This design was run with a modified .lib file in place of the original IHP SG13G2 PDK's. Gate delays, capacitances and power were changed (see the excerpt below), so these are not the results of the original IHP SG13G2. The PDK's .lef, .gds and wire RC files are unchanged.

### config.mk
export PLATFORM = ihp-sg13g2
export DESIGN_NAME = id_mem_arbiter
export DESIGN_NICKNAME = d
export VERILOG_FILES = /design/src/rtl/id_mem_pkg.sv /design/src/rtl/id_mem_rr_arb.sv /design/src/rtl/id_mem_arbiter.sv
export SDC_FILE = /design/constraint.sdc
export NUM_CORES = 1
export LEC_CHECK = 0
export BUFFER_PORTS_ARGS = -buffer_cell sg13g2_buf_2
export CORE_MARGIN = 35
export CORE_UTILIZATION = 50
export DETAILED_ROUTE_END_ITERATION = 10
export LIB_FILES = /design/modified/sg13g2_stdcell_typ_1p20V_25C.lib
export PLACE_DENSITY_LB_ADDON = 0.05
export SLEW_MARGIN = 10
export SYNTH_ARGS = -nofsm -noshare
export SYNTH_HDL_FRONTEND = slang
export SYNTH_SLANG_ARGS = --single-unit
### constraint.sdc
create_clock -name r_Clk -period 1.5 [get_ports r_Clk]
set_input_delay 0.075 -clock r_Clk [delete_from_list [all_inputs] [get_ports r_Clk]]
set_output_delay 0.075 -clock r_Clk [all_outputs]
set_load 0.005 [all_outputs]
### src/rtl/id_mem_pkg.sv
// Shared types, default widths and the byte-merge helper for the IDMemory arbiter.
package id_mem_pkg;

   localparam int unsigned ID_MEM_DATA_WIDTH     = 32;
   localparam int unsigned ID_MEM_ADDR_WIDTH     = 10;
   localparam int unsigned ID_MEM_STAT_WIDTH     = 16;
   // Merge helper operates on a wide container so any legal DATA_WIDTH up to 256 fits.
   localparam int unsigned ID_MEM_MAX_DATA_WIDTH = 256;
   localparam int unsigned ID_MEM_MAX_BE_WIDTH   = ID_MEM_MAX_DATA_WIDTH / 8;

   typedef enum logic {
      S_RUN = 1'b0,
      S_RMW = 1'b1
   } state_e;

   typedef enum logic {
      OWN_IF = 1'b0,
      OWN_LS = 1'b1
   } owner_e;

   // Take new-data bytes where the strobe is set, old-data bytes elsewhere.
   function automatic logic [ID_MEM_MAX_DATA_WIDTH-1:0] byte_merge(
      input logic [ID_MEM_MAX_DATA_WIDTH-1:0] i_Old,
      input logic [ID_MEM_MAX_DATA_WIDTH-1:0] i_New,
      input logic [ID_MEM_MAX_BE_WIDTH-1:0]   i_Be
   );
      logic [ID_MEM_MAX_DATA_WIDTH-1:0] w_Res;
      w_Res = i_Old;
      for (int b = 0; b < int'(ID_MEM_MAX_BE_WIDTH); b++) begin
         if (i_Be[b]) begin
            w_Res[8*b +: 8] = i_New[8*b +: 8];
         end
      end
      return w_Res;
   endfunction

endpackage

### src/rtl/id_mem_rr_arb.sv
// Two-way round-robin grant for the shared read port; index 0 = fetch, 1 = LSU.
module id_mem_rr_arb (
   input  logic       r_Clk,
   input  logic       r_Rst,
   input  logic       i_En,
   input  logic [1:0] i_Req,
   output logic [1:0] o_Gnt_c
);

   // 1 = LSU has priority on the next contested cycle
   logic r_PtrLs;

   // Grant the pointer's side on contention, otherwise pass the lone request through
   always_comb begin
      o_Gnt_c = 2'b00;
      if (i_En) begin
         if (i_Req == 2'b11) begin
            o_Gnt_c = r_PtrLs ? 2'b10 : 2'b01;
         end else begin
            o_Gnt_c = i_Req;
         end
      end
   end

   // Pointer only moves after a contested grant
   always_ff @(posedge r_Clk or negedge r_Rst) begin
      if (!r_Rst) begin
         r_PtrLs <= 1'b1;
      end else if (i_En && (i_Req == 2'b11)) begin
         r_PtrLs <= ~r_PtrLs;
      end
   end

endmodule

### src/rtl/id_mem_arbiter.sv
// Shares one 1R/1W IDMemory between instruction fetch and the LSU.
// Read port is round-robin arbitrated, full-word stores use the write port
// concurrently with a fetch, partial stores run as a read-modify-write.
// Optional stall counters are built when ID_MEM_ARB_STATS_EN is defined.
module id_mem_arbiter
   import id_mem_pkg::*;
#(
   parameter int unsigned DATA_WIDTH = ID_MEM_DATA_WIDTH,
   parameter int unsigned ADDR_WIDTH = ID_MEM_ADDR_WIDTH,
   parameter int unsigned STAT_WIDTH = ID_MEM_STAT_WIDTH
) (
   input  logic                    r_Clk,
   input  logic                    r_Rst,
   input  logic                    i_IfValid,
   output logic                    o_IfReady,
   input  logic [ADDR_WIDTH-1:0]   i_IfAddr,
   output logic                    o_IfRspValid,
   output logic [DATA_WIDTH-1:0]   o_IfRspData,
   input  logic                    i_LsValid,
   output logic                    o_LsReady,
   input  logic [ADDR_WIDTH-1:0]   i_LsAddr,
   input  logic                    i_LsWE,
   input  logic [DATA_WIDTH/8-1:0] i_LsBE,
   input  logic [DATA_WIDTH-1:0]   i_LsWD,
   output logic                    o_LsRspValid,
   output logic [DATA_WIDTH-1:0]   o_LsRspData,
   output logic [ADDR_WIDTH-1:0]   o_MemRDAddr,
   input  logic [DATA_WIDTH-1:0]   i_MemRD,
   output logic [ADDR_WIDTH-1:0]   o_MemWRAddr,
   output logic [DATA_WIDTH-1:0]   o_MemWD,
   output logic                    o_MemWE,
   output logic [STAT_WIDTH-1:0]   o_IfStallCnt,
   output logic [STAT_WIDTH-1:0]   o_LsStallCnt
);

   localparam int unsigned BE_WIDTH = DATA_WIDTH / 8;

   state_e                r_State;
   logic [ADDR_WIDTH-1:0] r_SavAddr;
   logic [DATA_WIDTH-1:0] r_SavWD;
   logic [BE_WIDTH-1:0]   r_SavBE;
   logic                  r_RdValid;
   owner_e                r_RdOwner;
   logic                  r_LsAck;
   logic [ADDR_WIDTH-1:0] r_WrAddrHold;
   logic [DATA_WIDTH-1:0] r_WrDataHold;

   logic                  w_LsFull;
   logic                  w_LsPartial;
   logic                  w_LsNeedRd;
   logic [1:0]            w_ArbReq;
   logic [1:0]            w_Gnt;
   logic                  w_IfReady;
   logic                  w_LsReady;
   logic                  w_WrEn;
   logic [ADDR_WIDTH-1:0] w_WrAddr;
   logic [DATA_WIDTH-1:0] w_WrData;
   logic [DATA_WIDTH-1:0] w_MergeWD;
   logic                  w_LsRdRsp;

   // Classify the LSU request; BE=0 stores touch neither memory port
   always_comb begin
      w_LsFull    = i_LsWE && (i_LsBE == '1);
      w_LsPartial = i_LsWE && (i_LsBE != '0) && (i_LsBE != '1);
      w_LsNeedRd  = !i_LsWE || w_LsPartial;
   end

   // Read-port requests: same-word read-during-write is blocked for fetch
   always_comb begin
      w_ArbReq = 2'b00;
      if (r_State == S_RUN) begin
         w_ArbReq[1] = i_LsValid && w_LsNeedRd;
         w_ArbReq[0] = i_IfValid && !(i_LsValid && w_LsFull && (i_IfAddr == i_LsAddr));
      end else begin
         w_ArbReq[0] = i_IfValid && (i_IfAddr != r_SavAddr);
      end
   end

   id_mem_rr_arb u_rr_arb (
      .r_Clk   (r_Clk),
      .r_Rst   (r_Rst),
      .i_En    (1'b1),
      .i_Req   (w_ArbReq),
      .o_Gnt_c (w_Gnt)
   );

   assign w_MergeWD = DATA_WIDTH'(byte_merge(ID_MEM_MAX_DATA_WIDTH'(i_MemRD),
                                             ID_MEM_MAX_DATA_WIDTH'(r_SavWD),
                                             ID_MEM_MAX_BE_WIDTH'(r_SavBE)));

   // Handshake and memory-port steering
   always_comb begin
      w_IfReady = w_Gnt[0];
      w_LsReady = 1'b0;
      if (r_State == S_RUN) begin
         w_LsReady = i_LsValid && (w_LsNeedRd ? w_Gnt[1] : 1'b1);
      end
      w_WrEn   = (r_State == S_RMW) || (w_LsReady && w_LsFull);
      w_WrAddr = (r_State == S_RMW) ? r_SavAddr : i_LsAddr;
      w_WrData = (r_State == S_RMW) ? w_MergeWD : i_LsWD;
   end

   assign o_IfReady   = w_IfReady;
   assign o_LsReady   = w_LsReady;
   assign o_MemRDAddr = w_Gnt[1] ? i_LsAddr : (w_Gnt[0] ? i_IfAddr : '0);
   assign o_MemWE     = w_WrEn;
   assign o_MemWRAddr = w_WrEn ? w_WrAddr : r_WrAddrHold;
   assign o_MemWD     = w_WrEn ? w_WrData : r_WrDataHold;

   // Responses: read data comes straight from memory in the cycle after the grant
   assign w_LsRdRsp    = r_RdValid && (r_RdOwner == OWN_LS);
   assign o_IfRspValid = r_RdValid && (r_RdOwner == OWN_IF);
   assign o_IfRspData  = o_IfRspValid ? i_MemRD : '0;
   assign o_LsRspValid = w_LsRdRsp || r_LsAck;
   assign o_LsRspData  = w_LsRdRsp ? i_MemRD : '0;

   // RUN/RMW state machine with response tag, store-ack flag and write holding regs
   always_ff @(posedge r_Clk or negedge r_Rst) begin
      if (!r_Rst) begin
         r_State      <= S_RUN;
         r_SavAddr    <= '0;
         r_SavWD      <= '0;
         r_SavBE      <= '0;
         r_RdValid    <= 1'b0;
         r_RdOwner    <= OWN_IF;
         r_LsAck      <= 1'b0;
         r_WrAddrHold <= '0;
         r_WrDataHold <= '0;
      end else begin
         r_RdValid <= w_Gnt[0] || (w_Gnt[1] && !i_LsWE);
         r_RdOwner <= w_Gnt[1] ? OWN_LS : OWN_IF;
         if (w_WrEn) begin
            r_WrAddrHold <= w_WrAddr;
            r_WrDataHold <= w_WrData;
         end
         case (r_State)
            S_RUN: begin
               r_LsAck <= w_LsReady && i_LsWE && !w_LsPartial;
               if (w_LsReady && w_LsPartial) begin
                  r_SavAddr <= i_LsAddr;
                  r_SavWD   <= i_LsWD;
                  r_SavBE   <= i_LsBE;
                  r_State   <= S_RMW;
               end
            end
            S_RMW: begin
               r_LsAck <= 1'b1;
               r_State <= S_RUN;
            end
            default: begin
               r_LsAck <= 1'b0;
               r_State <= S_RUN;
            end
         endcase
      end
   end

`ifdef ID_MEM_ARB_STATS_EN
   logic [STAT_WIDTH-1:0] r_IfStallCnt;
   logic [STAT_WIDTH-1:0] r_LsStallCnt;

   // Saturating stall counters, cleared only by reset
   always_ff @(posedge r_Clk or negedge r_Rst) begin
      if (!r_Rst) begin
         r_IfStallCnt <= '0;
         r_LsStallCnt <= '0;
      end else begin
         if (i_IfValid && !w_IfReady && (r_IfStallCnt != '1)) begin
            r_IfStallCnt <= r_IfStallCnt + STAT_WIDTH'(1);
         end
         if (i_LsValid && !w_LsReady && (r_LsStallCnt != '1)) begin
            r_LsStallCnt <= r_LsStallCnt + STAT_WIDTH'(1);
         end
      end
   end

   assign o_IfStallCnt = r_IfStallCnt;
   assign o_LsStallCnt = r_LsStallCnt;
`else
   assign o_IfStallCnt = '0;
   assign o_LsStallCnt = '0;
`endif

endmodule
### ihp-sg13g2_excerpts/config.mk
# Excerpt of ihp-sg13g2/config.mk
# The design's config.mk overrides what is set with ?=.
export DONT_USE_CELLS += \
sg13g2_lgcp_1 \
sg13g2_sighold \
sg13g2_slgcp_1 \
sg13g2_dfrbp_2
export IO_PLACER_V ?= Metal2
export IO_PLACER_H ?= Metal3
export CORE_MARGIN ?= 17.5
export PLACE_DENSITY ?= 0.65
export MIN_ROUTING_LAYER    ?= Metal2
export MAX_ROUTING_LAYER    ?= Metal5
### ihp-sg13g2_excerpts/tech.lef
# Excerpt of ihp-sg13g2/lef/sg13g2_tech.lef
LAYER Metal1
  TYPE ROUTING ;
  DIRECTION HORIZONTAL ;
  PITCH 0.42 ;
  WIDTH 0.16 ;
END Metal1
LAYER Metal2
  TYPE ROUTING ;
  DIRECTION VERTICAL ;
  PITCH 0.48 ;
  WIDTH 0.20 ;
END Metal2
LAYER Metal3
  TYPE ROUTING ;
  DIRECTION HORIZONTAL ;
  PITCH 0.42 ;
  WIDTH 0.20 ;
END Metal3
LAYER Metal4
  TYPE ROUTING ;
  DIRECTION VERTICAL ;
  PITCH 0.48 ;
  WIDTH 0.20 ;
END Metal4
LAYER Metal5
  TYPE ROUTING ;
  DIRECTION HORIZONTAL ;
  PITCH 0.42 ;
  WIDTH 0.20 ;
END Metal5
# Excerpt of ihp-sg13g2/lef/sg13g2_stdcell.lef
SITE CoreSite
  CLASS CORE ;
  SIZE 0.48 BY 3.78 ;
END CoreSite
### ihp-sg13g2_excerpts/setRC.tcl
# Excerpt of ihp-sg13g2/setRC.tcl
# kohm/um and pF/um, for estimates until the routed wires are extracted.
set_layer_rc -layer Metal2 -resistance 2.53519E-03 -capacitance 1.69121E-04
set_layer_rc -layer Metal3 -resistance 1.54329E-03 -capacitance 1.82832E-04
set_layer_rc -layer Metal4 -resistance 6.31424E-04 -capacitance 1.66454E-04
set_layer_rc -layer Metal5 -resistance 6.84051E-04 -capacitance 8.57431E-05
set_wire_rc -signal -resistance 2.07259E-03 -capacitance 1.73072E-04
set_wire_rc -clock -resistance 2.48603E-03 -capacitance 1.44812E-04
### ihp-sg13g2_excerpts/modified/cells.lib
/* modified .lib: these are not the original PDK's values */
/* An excerpt, not the whole library; the values are the modified ones that the flow read. Cells:
   for some kinds of gate, the type with the most total area after synthesis of the first run. It
   also covers part of the worst setup path after layout of the first run. Some of that path's arcs
   have their delay table, with only the index points near the path's slews and loads. Of an arc's
   conditions, only those that set its delay on the path are kept. The other tables are samples, cut
   to their first index points. Other cells, attributes and tables are omitted. */
/* /design/modified/sg13g2_stdcell_typ_1p20V_25C.lib (modified) */
library (sg13g2_stdcell_typ_1p20V_25C) {
  delay_model : table_lookup;
  capacitive_load_unit (1,pf);
  leakage_power_unit : "1pW";
  time_unit : "1ns";
  voltage_unit : "1V";
  input_threshold_pct_fall : 50;
  input_threshold_pct_rise : 50;
  nom_voltage : 1.2;
  output_threshold_pct_fall : 50;
  output_threshold_pct_rise : 50;
  slew_lower_threshold_pct_fall : 20;
  slew_lower_threshold_pct_rise : 20;
  slew_upper_threshold_pct_fall : 80;
  slew_upper_threshold_pct_rise : 80;
  power_lut_template (POWER_7x7ds1) {
    variable_1 : input_transition_time;
    variable_2 : total_output_net_capacitance;
  }
  lu_table_template (TIMING_DELAY_7x7ds1) {
    variable_1 : input_net_transition;
    variable_2 : total_output_net_capacitance;
  }
  power_lut_template (passive_POWER_7x1ds1) {
    variable_1 : input_transition_time;
  }
  cell (sg13g2_a21oi_1) {
    area : 9.072;
    cell_leakage_power : 123.635;
    pin (Y) {
      direction : "output";
      function : "!((A1*A2)+B1)";
      max_capacitance : 0.3;
      timing () {
        related_pin : "A1";
        timing_sense : negative_unate;
        timing_type : combinational;
        cell_rise (TIMING_DELAY_7x7ds1) {
          index_1 ("0.0186, 0.0966");
          index_2 ("0.001, 0.0234, 0.039");
          values ( \
            "0.0623906, 0.237675, 0.357419", \
            "0.0966216, 0.280845, 0.401153" \
          );
        }
      }
    }
    pin (A1) {
      direction : "input";
      capacitance : 0.00210974;
      rise_capacitance : 0.00209014;
      fall_capacitance : 0.00212934;
    }
    pin (A2) {
      direction : "input";
      capacitance : 0.00213464;
      rise_capacitance : 0.00216707;
      fall_capacitance : 0.00210221;
    }
    pin (B1) {
      direction : "input";
      capacitance : 0.0020148;
      rise_capacitance : 0.00206416;
      fall_capacitance : 0.00196545;
    }
  }
  cell (sg13g2_and2_1) {
    area : 9.072;
    cell_leakage_power : 287.605;
    pin (X) {
      direction : "output";
      function : "(A*B)";
      max_capacitance : 0.3;
      timing () {
        related_pin : "A";
        timing_sense : positive_unate;
        timing_type : combinational;
        cell_rise (TIMING_DELAY_7x7ds1) {
          index_1 ("0.0186, 0.0966");
          index_2 ("0.001, 0.0234");
          values ( \
            "0.0656345, 0.133731", \
            "0.0975023, 0.166563" \
          );
        }
      }
      internal_power () {
        related_pin : "B";
        rise_power (POWER_7x7ds1) {
          index_1 ("0.0186, 0.0966");
          index_2 ("0.001, 0.0234");
          values ( \
            "0.00866145, 0.00910755", \
            "0.00838818, 0.00878753" \
          );
        }
      }
    }
    pin (A) {
      direction : "input";
      capacitance : 0.00211032;
      rise_capacitance : 0.00211183;
      fall_capacitance : 0.00210881;
    }
    pin (B) {
      direction : "input";
      capacitance : 0.00210498;
      rise_capacitance : 0.00214928;
      fall_capacitance : 0.00206067;
    }
  }
  cell (sg13g2_buf_1) {
    area : 7.2576;
    cell_leakage_power : 178.714;
    pin (X) {
      direction : "output";
      function : "A";
      max_capacitance : 0.3;
    }
    pin (A) {
      direction : "input";
      capacitance : 0.00160701;
      rise_capacitance : 0.00162784;
      fall_capacitance : 0.00158618;
    }
  }
  cell (sg13g2_buf_8) {
    area : 23.5872;
    pin (X) {
      direction : "output";
      function : "A";
      max_capacitance : 2.4;
      timing () {
        related_pin : "A";
        timing_sense : positive_unate;
        timing_type : combinational;
        cell_rise (TIMING_DELAY_7x7ds1) {
          index_1 ("0.0186, 0.0966");
          index_2 ("0.001, 0.1872, 0.312");
          values ( \
            "0.0871578, 0.200789, 0.269222", \
            "0.146138, 0.261604, 0.329804" \
          );
        }
      }
    }
    pin (A) {
      direction : "input";
      capacitance : 0.0060817;
      rise_capacitance : 0.00618328;
      fall_capacitance : 0.00598013;
    }
  }
  cell (sg13g2_dfrbpq_1) {
    area : 48.9888;
    cell_leakage_power : 796.405;
    pin (Q) {
      direction : "output";
      function : "IQ";
      max_capacitance : 0.3;
    }
    pin (CLK) {
      direction : "input";
      capacitance : 0.00193878;
      rise_capacitance : 0.00207854;
      fall_capacitance : 0.00177571;
      internal_power () {
        rise_power (passive_POWER_7x1ds1) {
          index_1 ("0.0186, 0.0966");
          values ( \
            "0.00839557, 0.00810198" \
          );
        }
      }
    }
    pin (D) {
      direction : "input";
      capacitance : 0.000993734;
      rise_capacitance : 0.000986671;
      fall_capacitance : 0.0010008;
    }
    pin (RESET_B) {
      direction : "input";
      capacitance : 0.00356066;
      rise_capacitance : 0.00356761;
      fall_capacitance : 0.00355487;
    }
    ff (IQ,IQN) {
      clear : "RESET_B'";
      clocked_on : "CLK";
      next_state : "D";
    }
  }
  cell (sg13g2_dfrbpq_2) {
    area : 50.8032;
    pin (Q) {
      direction : "output";
      function : "IQ";
      max_capacitance : 0.6;
      timing () {
        related_pin : "CLK";
        timing_sense : non_unate;
        timing_type : rising_edge;
        cell_rise (TIMING_DELAY_7x7ds1) {
          index_1 ("0.0186, 0.0966");
          index_2 ("0.001, 0.0468");
          values ( \
            "0.194276, 0.277524", \
            "0.237832, 0.321071" \
          );
        }
      }
    }
    pin (CLK) {
      direction : "input";
      capacitance : 0.00194534;
      rise_capacitance : 0.00208535;
      fall_capacitance : 0.001782;
    }
    pin (D) {
      direction : "input";
      capacitance : 0.000996296;
      rise_capacitance : 0.000989331;
      fall_capacitance : 0.00100327;
    }
    pin (RESET_B) {
      direction : "input";
      capacitance : 0.0035915;
      rise_capacitance : 0.00359876;
      fall_capacitance : 0.00358546;
    }
    ff (IQ,IQN) {
      clear : "RESET_B'";
      clocked_on : "CLK";
      next_state : "D";
    }
  }
  cell (sg13g2_inv_1) {
    area : 5.4432;
    cell_leakage_power : 134.197;
    pin (Y) {
      direction : "output";
      function : "!(A)";
      max_capacitance : 0.3;
      timing () {
        related_pin : "A";
        timing_sense : negative_unate;
        timing_type : combinational;
        cell_rise (TIMING_DELAY_7x7ds1) {
          index_1 ("0.0186, 0.0966, 0.174");
          index_2 ("0.001, 0.0234");
          values ( \
            "0.0185082, 0.0764072", \
            "0.0358501, 0.114641", \
            "0.0445134, 0.144927" \
          );
        }
      }
    }
    pin (A) {
      direction : "input";
      capacitance : 0.00237998;
      rise_capacitance : 0.00242294;
      fall_capacitance : 0.00233704;
    }
  }
  cell (sg13g2_mux2_1) {
    area : 18.144;
    cell_leakage_power : 278.363;
    pin (X) {
      direction : "output";
      function : "(!S*A0)+(S*A1)";
      max_capacitance : 0.3;
      timing () {
        related_pin : "S";
        timing_sense : negative_unate;
        timing_type : combinational;
        when : "(A0 * !A1)";
        cell_fall (TIMING_DELAY_7x7ds1) {
          index_1 ("0.0186, 0.0966, 0.174");
          index_2 ("0.001, 0.0234");
          values ( \
            "0.121974, 0.180122", \
            "0.151353, 0.209437", \
            "0.170074, 0.228055" \
          );
        }
      }
      internal_power () {
        related_pin : "S";
        rise_power (POWER_7x7ds1) {
          index_1 ("0.0186, 0.0966, 0.174");
          index_2 ("0.001, 0.0234");
          values ( \
            "0.00862293, 0.0089845", \
            "0.00853616, 0.00887939", \
            "0.00850652, 0.00878249" \
          );
        }
      }
    }
    pin (A0) {
      direction : "input";
      capacitance : 0.00261372;
      rise_capacitance : 0.00265363;
      fall_capacitance : 0.0025738;
    }
    pin (A1) {
      direction : "input";
      capacitance : 0.00271153;
      rise_capacitance : 0.00275129;
      fall_capacitance : 0.00267178;
    }
    pin (S) {
      direction : "input";
      capacitance : 0.00474729;
      rise_capacitance : 0.00479079;
      fall_capacitance : 0.00470379;
    }
  }
  cell (sg13g2_nand2b_1) {
    area : 9.072;
    cell_leakage_power : 172.348;
    pin (Y) {
      direction : "output";
      function : "!(!A_N*B)";
      max_capacitance : 0.3;
    }
    pin (A_N) {
      direction : "input";
      capacitance : 0.00213007;
      rise_capacitance : 0.00215849;
      fall_capacitance : 0.00210165;
    }
    pin (B) {
      direction : "input";
      capacitance : 0.0028741;
      rise_capacitance : 0.00298652;
      fall_capacitance : 0.00276169;
    }
  }
  cell (sg13g2_nand4_1) {
    area : 10.8864;
    pin (Y) {
      direction : "output";
      function : "!(A*B*C*D)";
      max_capacitance : 0.3;
      timing () {
        related_pin : "C";
        timing_sense : negative_unate;
        timing_type : combinational;
        cell_fall (TIMING_DELAY_7x7ds1) {
          index_1 ("0.0186, 0.0966, 0.174");
          index_2 ("0.001, 0.0234");
          values ( \
            "0.0934438, 0.303395", \
            "0.123711, 0.33878", \
            "0.14486, 0.369541" \
          );
        }
      }
    }
    pin (A) {
      direction : "input";
      capacitance : 0.00272748;
      rise_capacitance : 0.00275735;
      fall_capacitance : 0.0026976;
    }
    pin (B) {
      direction : "input";
      capacitance : 0.00285982;
      rise_capacitance : 0.00295163;
      fall_capacitance : 0.00276801;
    }
    pin (C) {
      direction : "input";
      capacitance : 0.00287762;
      rise_capacitance : 0.0029815;
      fall_capacitance : 0.00277373;
    }
    pin (D) {
      direction : "input";
      capacitance : 0.00284937;
      rise_capacitance : 0.00296521;
      fall_capacitance : 0.00273355;
    }
  }
  cell (sg13g2_nor2_1) {
    area : 7.2576;
    cell_leakage_power : 84.582;
    pin (Y) {
      direction : "output";
      function : "!(A+B)";
      max_capacitance : 0.3;
    }
    pin (A) {
      direction : "input";
      capacitance : 0.0022197;
      rise_capacitance : 0.00219889;
      fall_capacitance : 0.0022405;
    }
    pin (B) {
      direction : "input";
      capacitance : 0.00213091;
      rise_capacitance : 0.00218472;
      fall_capacitance : 0.0020771;
    }
  }
  cell (sg13g2_nor3_2) {
    area : 16.3296;
    pin (Y) {
      direction : "output";
      function : "!(A+B+C)";
      max_capacitance : 0.6;
      timing () {
        related_pin : "C";
        timing_sense : negative_unate;
        timing_type : combinational;
        cell_rise (TIMING_DELAY_7x7ds1) {
          index_1 ("0.0966, 0.174, 0.3294");
          index_2 ("0.001, 0.0468");
          values ( \
            "0.0994242, 0.40446", \
            "0.119821, 0.448231", \
            "0.147845, 0.533115" \
          );
        }
      }
    }
    pin (A) {
      direction : "input";
      capacitance : 0.00420457;
      rise_capacitance : 0.00415655;
      fall_capacitance : 0.00425259;
    }
    pin (B) {
      direction : "input";
      capacitance : 0.00419881;
      rise_capacitance : 0.00419761;
      fall_capacitance : 0.00420001;
    }
    pin (C) {
      direction : "input";
      capacitance : 0.00406745;
      rise_capacitance : 0.0041925;
      fall_capacitance : 0.00394239;
    }
  }
  cell (sg13g2_o21ai_1) {
    area : 9.072;
    cell_leakage_power : 181.095;
    pin (Y) {
      direction : "output";
      function : "!((A1+A2)*B1)";
      max_capacitance : 0.3;
      timing () {
        related_pin : "A1";
        timing_sense : negative_unate;
        timing_type : combinational;
        cell_rise (TIMING_DELAY_7x7ds1) {
          index_1 ("0.0186, 0.0966, 0.174");
          index_2 ("0.001, 0.0234, 0.039");
          values ( \
            "0.0608258, 0.203501, 0.301195", \
            "0.086767, 0.232989, 0.330942", \
            "0.103634, 0.258226, 0.356537" \
          );
        }
      }
    }
    pin (A1) {
      direction : "input";
      capacitance : 0.00236009;
      rise_capacitance : 0.00242493;
      fall_capacitance : 0.00229524;
    }
    pin (A2) {
      direction : "input";
      capacitance : 0.00233842;
      rise_capacitance : 0.00246928;
      fall_capacitance : 0.00220756;
    }
    pin (B1) {
      direction : "input";
      capacitance : 0.00224674;
      rise_capacitance : 0.00230973;
      fall_capacitance : 0.00218375;
    }
  }
  cell (sg13g2_or2_1) {
    area : 9.072;
    cell_leakage_power : 127.533;
    pin (X) {
      direction : "output";
      function : "(A+B)";
      max_capacitance : 0.3;
    }
    pin (A) {
      direction : "input";
      capacitance : 0.00175281;
      rise_capacitance : 0.0017461;
      fall_capacitance : 0.00175951;
    }
    pin (B) {
      direction : "input";
      capacitance : 0.00163096;
      rise_capacitance : 0.00166776;
      fall_capacitance : 0.00159414;
    }
  }
  cell (sg13g2_or3_2) {
    area : 14.5152;
    pin (X) {
      direction : "output";
      function : "(A+B+C)";
      max_capacitance : 0.6;
      timing () {
        related_pin : "C";
        timing_sense : positive_unate;
        timing_type : combinational;
        cell_rise (TIMING_DELAY_7x7ds1) {
          index_1 ("0.0186, 0.0966, 0.174");
          index_2 ("0.001, 0.0468");
          values ( \
            "0.086102, 0.179782", \
            "0.139038, 0.234203", \
            "0.174563, 0.27302" \
          );
        }
      }
    }
    pin (A) {
      direction : "input";
      capacitance : 0.00183584;
      rise_capacitance : 0.00184173;
      fall_capacitance : 0.00182995;
    }
    pin (B) {
      direction : "input";
      capacitance : 0.00179029;
      rise_capacitance : 0.00181499;
      fall_capacitance : 0.00176559;
    }
    pin (C) {
      direction : "input";
      capacitance : 0.00170166;
      rise_capacitance : 0.00177145;
      fall_capacitance : 0.00163188;
    }
  }
  cell (sg13g2_tielo) {
    area : 7.2576;
    cell_leakage_power : 99.4986;
    pin (L_LO) {
      direction : "output";
      function : "0";
    }
  }
  cell (sg13g2_xnor2_1) {
    area : 14.5152;
    cell_leakage_power : 329.156;
    pin (Y) {
      direction : "output";
      function : "!(A^B)";
      max_capacitance : 0.3;
      timing () {
        related_pin : "A";
        timing_sense : positive_unate;
        timing_type : combinational;
        when : "B";
        cell_rise (TIMING_DELAY_7x7ds1) {
          index_1 ("0.0186, 0.0966");
          index_2 ("0.001, 0.0234");
          values ( \
            "0.0729248, 0.140903", \
            "0.10391, 0.172873" \
          );
        }
      }
    }
    pin (A) {
      direction : "input";
      capacitance : 0.0047223;
      rise_capacitance : 0.00475018;
      fall_capacitance : 0.00469442;
    }
    pin (B) {
      direction : "input";
      capacitance : 0.00427418;
      rise_capacitance : 0.00429207;
      fall_capacitance : 0.00425629;
    }
  }
}
# results with the modified .lib
* Yosys cells after proc, flatten, opt, wreduce, memory -nomap -nowiden *
Cells that the tools add are included.

word-level totals
  flip-flop bits (word level) = 93
  bits in latches = 0
  RAM bits = 0
  bits in read-only memories = 0
  word-level logic and storage cells = 65
  memories kept = 0

cells by class
  add/subtract/negate cells = 0
  $mul = 0
  div/mod/pow operators = 0
  magnitude comparators = 0
  equal/unequal tests = 5
  shifts and indexed selects = 0
  mux-type cells = 22
  bitwise operators = 3
  reduce and logical (&&, ||, !) cells = 25

operators by type and width
  kind                  count
  $mux W32              4
  $mux W10              4
  $mux W8               4
  $logic_and A1 B1 Y1   16
  $eq A10 B10 Y1        1
  $ne A10 B10 Y1        1
  $mux W1               6
  $eq A4 B4 Y1 const B  1
  $logic_or A1 B1 Y1    4
  $mux W2               2
  $ne A4 B4 Y1 const B  1
  $pmux W1 S2           2
  $reduce_bool A4 Y1    1
  $logic_not A1 Y1      3
  $not A1 Y1            3
  $eq A2 B2 Y1 const B  1
  $reduce_and A2 Y1     1

* Logic depth before layout (Yosys ltp) *
Gate-level depths: netlist of the first run.

  depth after elaboration = 15
  depth in mapped cells = 8
  mapped depth without buffers = 6

* By module *
A second synthesis of the first run with hierarchy kept.

second synthesis, totals
  cells, all modules = 461
  area total of the unflattened synthesis = 9,576.0 um^2

by module, submodules not included
  module          instances  cells each  area each (um^2)  sequential area each (um^2)
  id_mem_arbiter  1          453         9,465.3           4,507.0
  id_mem_rr_arb   1          8           110.7             49.0

* Worst setup path after synthesis of the first run *
No wires, ideal clock.

  path type = register -> register
  start = register r_State
  end = register r_SavWD[19]
  library setup time = 0.135 ns
  data arrival time = 1.178 ns
  setup slack = 0.187 ns
  cell stages (with the launch flop) = 9
  path buffers = 3
  clock period less this slack = 1.313 ns
  cells stage by stage = dfrbpq_1 buf_4 nand2b_2 or2_1 o21ai_1 nand2_2 buf_8 buf_8 mux2_1

on the way
  longest elaborated chain between the ends = 8

ends and longest elaborated chain
  element                        RTL line               text
  from (decl)                    id_mem_arbiter.sv:38   state_e r_State;
  from (signal assigned)         id_mem_arbiter.sv:120  r_State <= S_RUN;
  from (signal assigned)         id_mem_arbiter.sv:143  r_State <= S_RMW;
  from (signal assigned)         id_mem_arbiter.sv:148  r_State <= S_RUN;
  $mux W1                        id_mem_arbiter.sv:71   if (r_State == S_RUN) begin
  $eq A2 B2 Y1                   id_mem_rr_arb.sv:17    if (i_Req == 2'b11) begin
  $mux W2                        id_mem_rr_arb.sv:17
  $mux W1                        id_mem_arbiter.sv:96   w_LsReady = i_LsValid && (w_LsNeedRd ? w_Gnt[1] : 1'b1);
  $logic_and A1 B1 Y1            id_mem_arbiter.sv:96
  $mux W1                        id_mem_arbiter.sv:95   if (r_State == S_RUN) begin
  $logic_and A1 B1 Y1            id_mem_arbiter.sv:139  if (w_LsReady && w_LsPartial) begin
  $reduce_and A2 Y1 (no line) *  -
  to (signal assigned)           id_mem_arbiter.sv:141  r_SavWD <= i_LsWD;
  to (decl)                      id_mem_arbiter.sv:40   logic [DATA_WIDTH-1:0] r_SavWD;

Mark *: on every way between the ends. The rest lies on a longest branch, timed or not.
A chain may end at the register's enable or synchronous reset.

* Worst setup path after layout of the first run *
  start = register r_SavAddr[4]
  end = output port o_MemRDAddr[9]

on the way
  longest elaborated chain between the ends = 7

ends and longest elaborated chain
  element                 RTL line               text
  from (decl)             id_mem_arbiter.sv:39   logic [ADDR_WIDTH-1:0] r_SavAddr;
  from (signal assigned)  id_mem_arbiter.sv:140  r_SavAddr <= i_LsAddr;
  $ne A10 B10 Y1 *        id_mem_arbiter.sv:75   w_ArbReq[0] = i_IfValid && (i_IfAddr != r_SavAddr);
  $logic_and A1 B1 Y1 *   id_mem_arbiter.sv:75
  $mux W1 *               id_mem_arbiter.sv:71
  $eq A2 B2 Y1            id_mem_rr_arb.sv:17
  $mux W2 *               id_mem_rr_arb.sv:17
  $mux W10                id_mem_arbiter.sv:105  assign o_MemRDAddr = w_Gnt[1] ? i_LsAddr : (w_Gnt[0] ? i_IfAddr : '0);
  $mux W10 *              id_mem_arbiter.sv:105
  to (decl)               id_mem_arbiter.sv:27   output logic [ADDR_WIDTH-1:0] o_MemRDAddr,

Marked as above.

* Cells and area after synthesis of the first run, for the excerpt's cell types *
cells by type
  cell              count  area (um^2)
  dfrbpq_1          93     4,556.0
  mux2_1            88     1,596.7
  and2_1            75     680.4
  buf_1             60     435.5
  o21ai_1           45     408.2
  a21oi_1           44     399.2
  nand2b_1          32     290.3
  nor2_1            33     239.5
  xnor2_1           11     159.7
  buf_8             5      117.9
  nand4_1           3      32.7
  inv_1             5      27.2
  or2_1             3      27.2
  tielo             1      7.3
  other types (17)  56     667.7
  all cells         554    9,645.4

* Cell delays on the worst setup path of the routed design of the first run *
Loads are pin plus wire capacitance. Wire resistance can move a delay away from a plain table lookup.

start of the path
  path type = register -> output
  launch clock arrival = 0.4190 ns

arcs
  cell      pins      edges         wire delay to the input (ns)  slew at the input (ns)  output load (pF)  arc delay (ns)
  dfrbpq_2  CLK -> Q  rise -> rise  0.0000                        0.0458                  0.0090            0.2239
  xnor2_1   A -> Y    rise -> rise  0.0001                        0.0382                  0.0070            0.0988
  nand4_1   C -> Y    rise -> fall  0.0001                        0.0900                  0.0116            0.2229
  nor3_2    C -> Y    fall -> rise  0.0002                        0.1916                  0.0077            0.1722
  buf_1     A -> X    rise -> rise  0.0001                        0.1527                  0.0051            0.1720
  or3_2     C -> X    rise -> rise  0.0000                        0.0546                  0.0282            0.1663
  buf_8     A -> X    rise -> rise  0.0005                        0.0912                  0.0348            0.1629
  mux2_1    S -> X    rise -> fall  0.0006                        0.0512                  0.0090            0.1551
  buf_8     A -> X    fall -> fall  0.0001                        0.0450                  0.0113            0.1236

at the end point
  data arrival time = 1.9186 ns
  required time = 1.4250 ns
  setup slack = -0.4936 ns

# results with the modified .lib
==> results of run 1 <==
==> routing by layer <==
layer | share of wire | up-vias | wire length [µm]
Metal1 | - | 2709 | -
Metal2 | 0.54 | 2614 | 17560
Metal3 | 0.42 | 167 | 13750
Metal4 | 0.042 | 0 | 1377
Metal5 | 0 | - | 0
==> cell usage after synthesis (all sizes together) <==
cell type	number	area share
dfrbpq	93	0.47
mux2	88	0.17
and2	75	0.071
buf	72	0.072
a21oi	45	0.043
o21ai	45	0.042
nand2b	33	0.032
nor2	33	0.025
nand2	12	0.0094
nor2b	11	0.010
xnor2	11	0.017
xor2	10	0.015
inv	5	0.0028
nor4	4	0.0045
nand4	3	0.0034
nor3	3	0.0028
or2	3	0.0028
and4	2	0.0030
a21o	1	0.0013
and3	1	0.0013
nand3	1	0.00094
or3	1	0.0013
or4	1	0.0015
tielo	1	0.00075
==> kinds of logic (layout without fill, tap and decap cells) <==
family          after synthesis  count (layout)  synth area share
other cells                   1              32         0.0007524
flops                        93              93            0.4723
mux                          88              88            0.1655
simple gates                183             183            0.1684
buf+inv                      77             467           0.07487
compound gates               91              91           0.08653
xor+xnor                     21              21           0.03160
==> power by group through the flow <==
| stage | clock network [mW] | registers (mW) | logic (mW) |
|---|---|---|---|
| 2_1_floorplan | 0 | 3.56 | 1.27 |
| 3_3_place_gp | 0 | 3.64 | 2.13 |
| 3_5_place_dp | 0 | 3.67 | 2.18 |
| 4_1_cts | 2.13 | 3.64 | 2.63 |
| 5_1_grt | 2.21 | 3.71 | 3.63 |
| 6_report | 2.10 | 3.66 | 3.34 |
==> sequential cells by signal (all words and copies together), names as in the netlist <==
signal	count
r_RdValid	1
r_WrAddrHold	10
r_LsAck	1
r_WrDataHold	32
r_SavWD	32
r_State	1
r_SavBE	4
r_RdOwner	1
u_rr_arb.r_PtrLs	1
r_SavAddr	10
==> metrics by stage <==
step                      worst slack, ns  utilization  cell area, µm²  hold WS [ns]
after floorplan                    0.1872            -            9870        0.1556
after global placement           -0.07666       0.6278           11850        0.3051
after detailed placement         -0.08463       0.6278           11850        0.3068
after CTS                         -0.4138       0.7829           14780      0.005289
after global routing              -0.5695       0.8533           16110       0.02192
final                             -0.4936       0.8533           16110       0.03361
==> worst paths after layout <==
check | to | startpoint | cells after the start
min | r_SavAddr[0] | i_LsAddr[0] | 3
max reg2reg | r_RdOwner | r_SavAddr[4] | 12
min in group asynchronous | r_WrDataHold[6] | r_Rst | 2
max | o_MemRDAddr[9] | r_SavAddr[4] | 8
max in group asynchronous | r_WrDataHold[29] | r_Rst | 4
min reg2reg | r_SavWD[6] | r_SavWD[6] | 1
==> area by class of cell <==
type                            instances  area, µm²
Clock buffer                           20      776.6
Fill cell                             605       2769
Inverter                                5      32.66
Multi-Input combinational cell        383       4674
Sequential cell                        93       4576
Tie cell                               32      232.2
Timing Repair Buffer                  442       5817
==> worst reg2reg max path, stage by stage (launching register included) <==
cell and delay [ns]:
dfrbpq_2 0.22, xnor2_1 0.10, nand4_1 0.22, nor3_2 0.17, buf_2 0.18, buf_2 0.11
buf_1 0.10, buf_1 0.10, buf_2 0.11, buf_1 0.10, buf_1 0.10, nor3_1 0.05
a21oi_1 0.10
==> timing repair <==
action                                  CTS  global route
pin swaps                                 9            30
endpoints found under the setup margin  122           161
setup buffers                            18            42
endpoints found under the hold margin    79             0
hold buffers                             74             0
gates resized for setup                 129           112
==> impl_metrics.py, run 1 <==
metrics = {
    "sta": {
        "setup_slack_ns": -0.4936,
        "fin_worst_skew_ns": 0.005764,
        "min_period_over_period": 1.329,
        "min_period_ns": 1.994,
        "rsz0062_at_grt": "true",
        "tightest_slew_ns": 0.3639,
        "report.final.slew_viol_count": 0,
        "relSlewSlack": 0.8549,
        "hold_violations": 0,
        "setup_violations": 86,
        "drv_fanout": 1,
        "setup_tns_ns": -15.51,
        "fmax_mhz": 501.6,
    },
    "setup_path": {
        "cp_top_family": "simple AND/OR/NAND/NOR gates",
        "critPathCaptureType": "primary output",
        "path_cells": "xnor2_1, nand4_1, nor3_2, buf_1, or3_2, buf_8, mux2_1, buf_8",
        "path_class": "register to primary output",
        "path_buf_inv": 3,
        "cp_common_cell": "buf_8",
        "cp.arrival_ns": 1.92,
        "cp-start-kind": "register",
        "rrSetupSlack_ns": -0.33,
        "worstPathMaxFanout": 5,
        "cp.required_ns": 1.42,
        "cp_slowest_cell": "dfrbpq_2",
        "cpPeakStageDelay_ns": 0.22,
    },
    "global_route": {
        "metal2_usage": 0.2258,
        "grt_pass1_vias": 5548,
        "grt_max_degree": 17,
        "overflow": 0,
        "track_usage": 0.08993,
        "antenna_found_initial": 0,
        "metal4_usage": 0.001564,
        "grt_pass1_wl_um": 43830,
        "busiest_layer": "Metal2",
        "grt_util_metal3": 0.1413,
    },
    "synthesis": {
        "syn_area_per_cell_um2": 17.41,
        "postSynthRegisterBits": 93,
        "synthesis.area_mm2": 0.009645,
        "yosys_warnings": 1,
        "yosysUniqueCellTypes": 31,
        "synth_seq_area_share": 0.4723,
        "netlist_instances": 554,
    },
    "pwr": {
        "pwr-share-clk": 0.231,
        "power_frac_seq": 0.402,
        "sw_frac_of_total": 0.2357,
        "ir_worst_vdd_mv": 6.913,
        "p_leak_nw": 592.5,
        "p_sw_mw": 2.146,
        "power_density_mw_per_mm2": 565.2,
        "p_total_mw": 9.104,
        "combPwrFrac": 0.367,
        "p_int_mw": 6.958,
    },
    "floorplan": {
        "die_h_um": 208.9,
        "core-area_mm2": 0.01888,
        "die_w_um": 208.9,
        "rows": 36,
        "start_util": 0.5110,
        "ios": 246,
        "taps": 0,
        "die_area_mm2": 0.04364,
    },
    "detailed_routing": {
        "drtIter0Drc": 348,
        "drcViolationCount": 0,
        "drt.antenna.violating_nets": 0,
        "wire_per_inst_um": 33.52,
        "drt_pass1_iterations": 5,
        "routed_via_density": 5.631,
        "vias": 5490,
        "postRouteWirelength_um": 32690,
    },
    "final_layout": {
        "layout-drive-gt1-share": 0.3908,
        "layout.nets": 1067,
        "synthToLayoutAreaGrowth_pct": 67.00,
        "most-common-layout-cells": "buf_2, buf_1, mux2_1",
        "antenna_cells": 0,
        "fin_cells": 975,
        "final_common_cell": "buf_2",
    },
    "cts": {
        "clk_latency_ns": 0.42,
        "clk_pin_slew_ns": 0.05,
        "cts_tree": "done",
        "clockBufferDepth": 2,
        "cts_buffers": 17,
        "h-tree-depth": 4,
        "cts-root-buf": "buf_8",
        "cts.sinks": 93,
    },
    "min_path": {
        "hold_path_class": "input pin to register",
    },
    "place": {
        "place_congestion": 0.6110,
        "hpwlAfterDp_um": 23870,
        "dp_cells": 825,
        "io_buffer_count": 213,
    },
    "job": {
        "maxCapViolCount": 0,
    },
    "run_status": {
        "outcome": "finished, violations left",
        "violations": "fanout limit, setup timing",
    },
}
Note: power is estimated with default switching activity, not from simulation.
==> run 2, diff against run 1 <==
--- a/config.mk
+++ b/config.mk
@@ -6,8 +6,10 @@
 export NUM_CORES = 1
 export LEC_CHECK = 0
 export BUFFER_PORTS_ARGS = -buffer_cell sg13g2_buf_2
+export CELL_PAD_IN_SITES_DETAIL_PLACEMENT = 1
+export CELL_PAD_IN_SITES_GLOBAL_PLACEMENT = 2
 export CORE_MARGIN = 35
-export CORE_UTILIZATION = 50
+export CORE_UTILIZATION = 31
 export DETAILED_ROUTE_END_ITERATION = 10
 export LIB_FILES = /design/modified/sg13g2_stdcell_typ_1p20V_25C.lib
 export PLACE_DENSITY_LB_ADDON = 0.05
# results with the modified .lib
==> impl_metrics.py, run 2 (synthesized netlist as in run 1, its figures left out) <==
metrics = {
    "final_layout": {
        "antenna_cells": 0,
        "layout-drive-gt1-share": 0.3955,
        "layout.nets": 1078,
        "most-common-layout-cells": "buf_2, buf_1, dfrbpq_1",
        "final_common_cell": "buf_2",
        "synthToLayoutAreaGrowth_pct": 71.22,
        "top_regs": "r_SavWD (32), r_WrDataHold (32)",
    },
    "setup_path": {
        "rr_endpoint": "r_RdValid",
        "cp.required_ns": 1.42,
        "regToRegStartpoint": "r_State",
        "path_class": "register to primary output",
        "rrSetupSlack_ns": -0.27,
        "cp-start-kind": "register",
        "critPathCaptureType": "primary output",
        "worstPathMaxFanout": 6,
        "reg2regPathDepth": 11,
        "cp.arrival_ns": 1.78,
    },
    "place": {
        "io_buffer_count": 213,
        "hpwlAfterDp_um": 26940,
        "place_congestion": 0.5964,
    },
    "floorplan": {
        "die_h_um": 246.4,
        "taps": 0,
        "start_util": 0.3219,
        "die_area_mm2": 0.06071,
        "core-area_mm2": 0.02996,
        "rows": 45,
        "ios": 246,
        "die_w_um": 246.4,
    },
    "detailed_routing": {
        "postRouteWirelength_um": 34800,
        "wire_per_inst_um": 35.29,
        "drtIter0Drc": 180,
        "routed_via_density": 5.257,
        "drt.antenna.violating_nets": 0,
        "drt_pass1_iterations": 6,
        "drcViolationCount": 0,
        "vias": 5183,
    },
    "sta": {
        "hold_violations": 0,
        "setup_violations": 81,
        "min_period_over_period": 1.239,
        "relSlewSlack": 0.8237,
        "rsz0062_at_grt": "true",
        "fmax_mhz": 538.1,
        "setup_slack_ns": -0.3584,
        "fin_worst_skew_ns": 0.006400,
        "min_period_ns": 1.858,
        "drv_fanout": 1,
        "report.final.slew_viol_count": 0,
        "holdWs_ns": 0.03079,
        "tightest_slew_ns": 0.4419,
    },
    "global_route": {
        "metal2_usage": 0.1759,
        "busiest_layer": "Metal2",
        "grt_pass1_wl_um": 49010,
        "metal4_usage": 0.0004883,
        "overflow": 0,
        "track_usage": 0.07334,
        "grt_max_degree": 17,
        "grt_util_metal3": 0.1219,
        "grt_pass1_vias": 5932,
        "antenna_found_initial": 0,
    },
    "cts": {
        "cts.sinks": 93,
        "clk_pin_slew_ns": 0.05,
        "clockBufferDepth": 2,
        "clk_latency_ns": 0.43,
        "cts_buffers": 17,
        "cts-root-buf": "buf_8",
        "h-tree-depth": 4,
        "cts_tree": "done",
    },
    "pwr": {
        "power_density_mw_per_mm2": 560.8,
        "ir_worst_vdd_mv": 4.428,
        "p_total_mw": 9.261,
        "p_leak_nw": 1572,
    },
    "min_path": {
        "min_to": "r_SavAddr[2]",
        "hold_path_class": "input pin to register",
        "hold_start": "i_LsAddr[2]",
        "hold_depth": 3,
    },
    "run_status": {
        "violations": "fanout limit, setup timing",
        "outcome": "finished, violations left",
    },
    "job": {
        "maxCapViolCount": 0,
    },
}
## run 2: cell types whose count changed in the layout (fill, tap and decap cells not counted), moves of 4 or more
cell | previous run | this run
dfrbpq_2 | 11 | 4
buf_16 | 36 | 40
dlygate4sd3_1 | 74 | 64
dfrbpq_1 | 82 | 89
buf_8 | 49 | 67
buf_2 | 207 | 202
buf_1 | 93 | 99
## run 2: what timing repair did
item,4_1_cts,5_1_grt
cloned,0,0
hold endpoints to repair,68,0
hold buffers,64,0
endpoints found under the setup margin,157,123
setup buffers,42,31
gates resized for setup,176,106
pin swaps,21,21
## run 2: final cells by class
cell class              instances  area [µm²]
fillers                      1868       13450
repair buffers                453        6229
tie cells                      32       232.2
clock buffers                  20       776.6
multi-input cells             383        4679
flip-flops and latches         93        4563
inverters                       5       34.47
## run 2: through the flow
| stage | area [µm²] | worst slack [ns] | setup TNS [ns] | cells | utilization |
|---|---|---|---|---|---|
| 6_report | 16510 | -0.3584 | -9.063 | 986 | 0.5511 |
| 5_1_grt | 16510 | -0.4968 | -20.58 | 986 | 0.5511 |
| 4_1_cts | 15460 | -0.4590 | -10.90 | 974 | 0.5160 |
| 3_5_place_dp | 12040 | -0.1779 | -9.763 | 850 | 0.4019 |
| 3_3_place_gp | 12040 | -0.1351 | -4.536 | 850 | 0.4019 |
| 2_1_floorplan | 9870 | 0.1872 | 0 | 585 | - |
## run 2: worst max-delay path, stage by stage (launching register included)
cell      delay [ns]
dfrbpq_2        0.25
nor4_1          0.25
and4_1          0.22
or3_2           0.20
buf_8           0.17
mux2_1          0.15
buf_2           0.13
## run 2: how the worst max path moves through the flow
stage	from	endpoint	cells after the start	slack, ns
2_1_floorplan	r_State	r_SavWD[19]	8	0.19
3_3_place_gp	i_LsBE[1]	o_MemWD[23]	9	-0.14
3_5_place_dp	i_LsBE[0]	o_MemWD[23]	9	-0.18
4_1_cts	r_SavAddr[9]	o_MemRDAddr[8]	7	-0.46
5_1_grt	r_SavAddr[0]	o_LsReady	8	-0.50
6_report	r_State	o_MemRDAddr[8]	6	-0.36
## run 2: power breakdown
| part | internal, mW | switching (mW) | total, mW |
|---|---|---|---|
| combinational | 2.15 | 1.33 | 3.49 |
| clock | 1.51 | 0.623 | 2.14 |
| sequential | 3.41 | 0.232 | 3.64 |
| total | 7.07 | 2.19 | 9.26 |
## run 2: routing by layer
metal | vias to the layer above | wire, µm
Metal1 | 2733 | -
Metal2 | 2418 | 18840
Metal3 | 30 | 15720
Metal4 | 2 | 229
Metal5 | - | 4
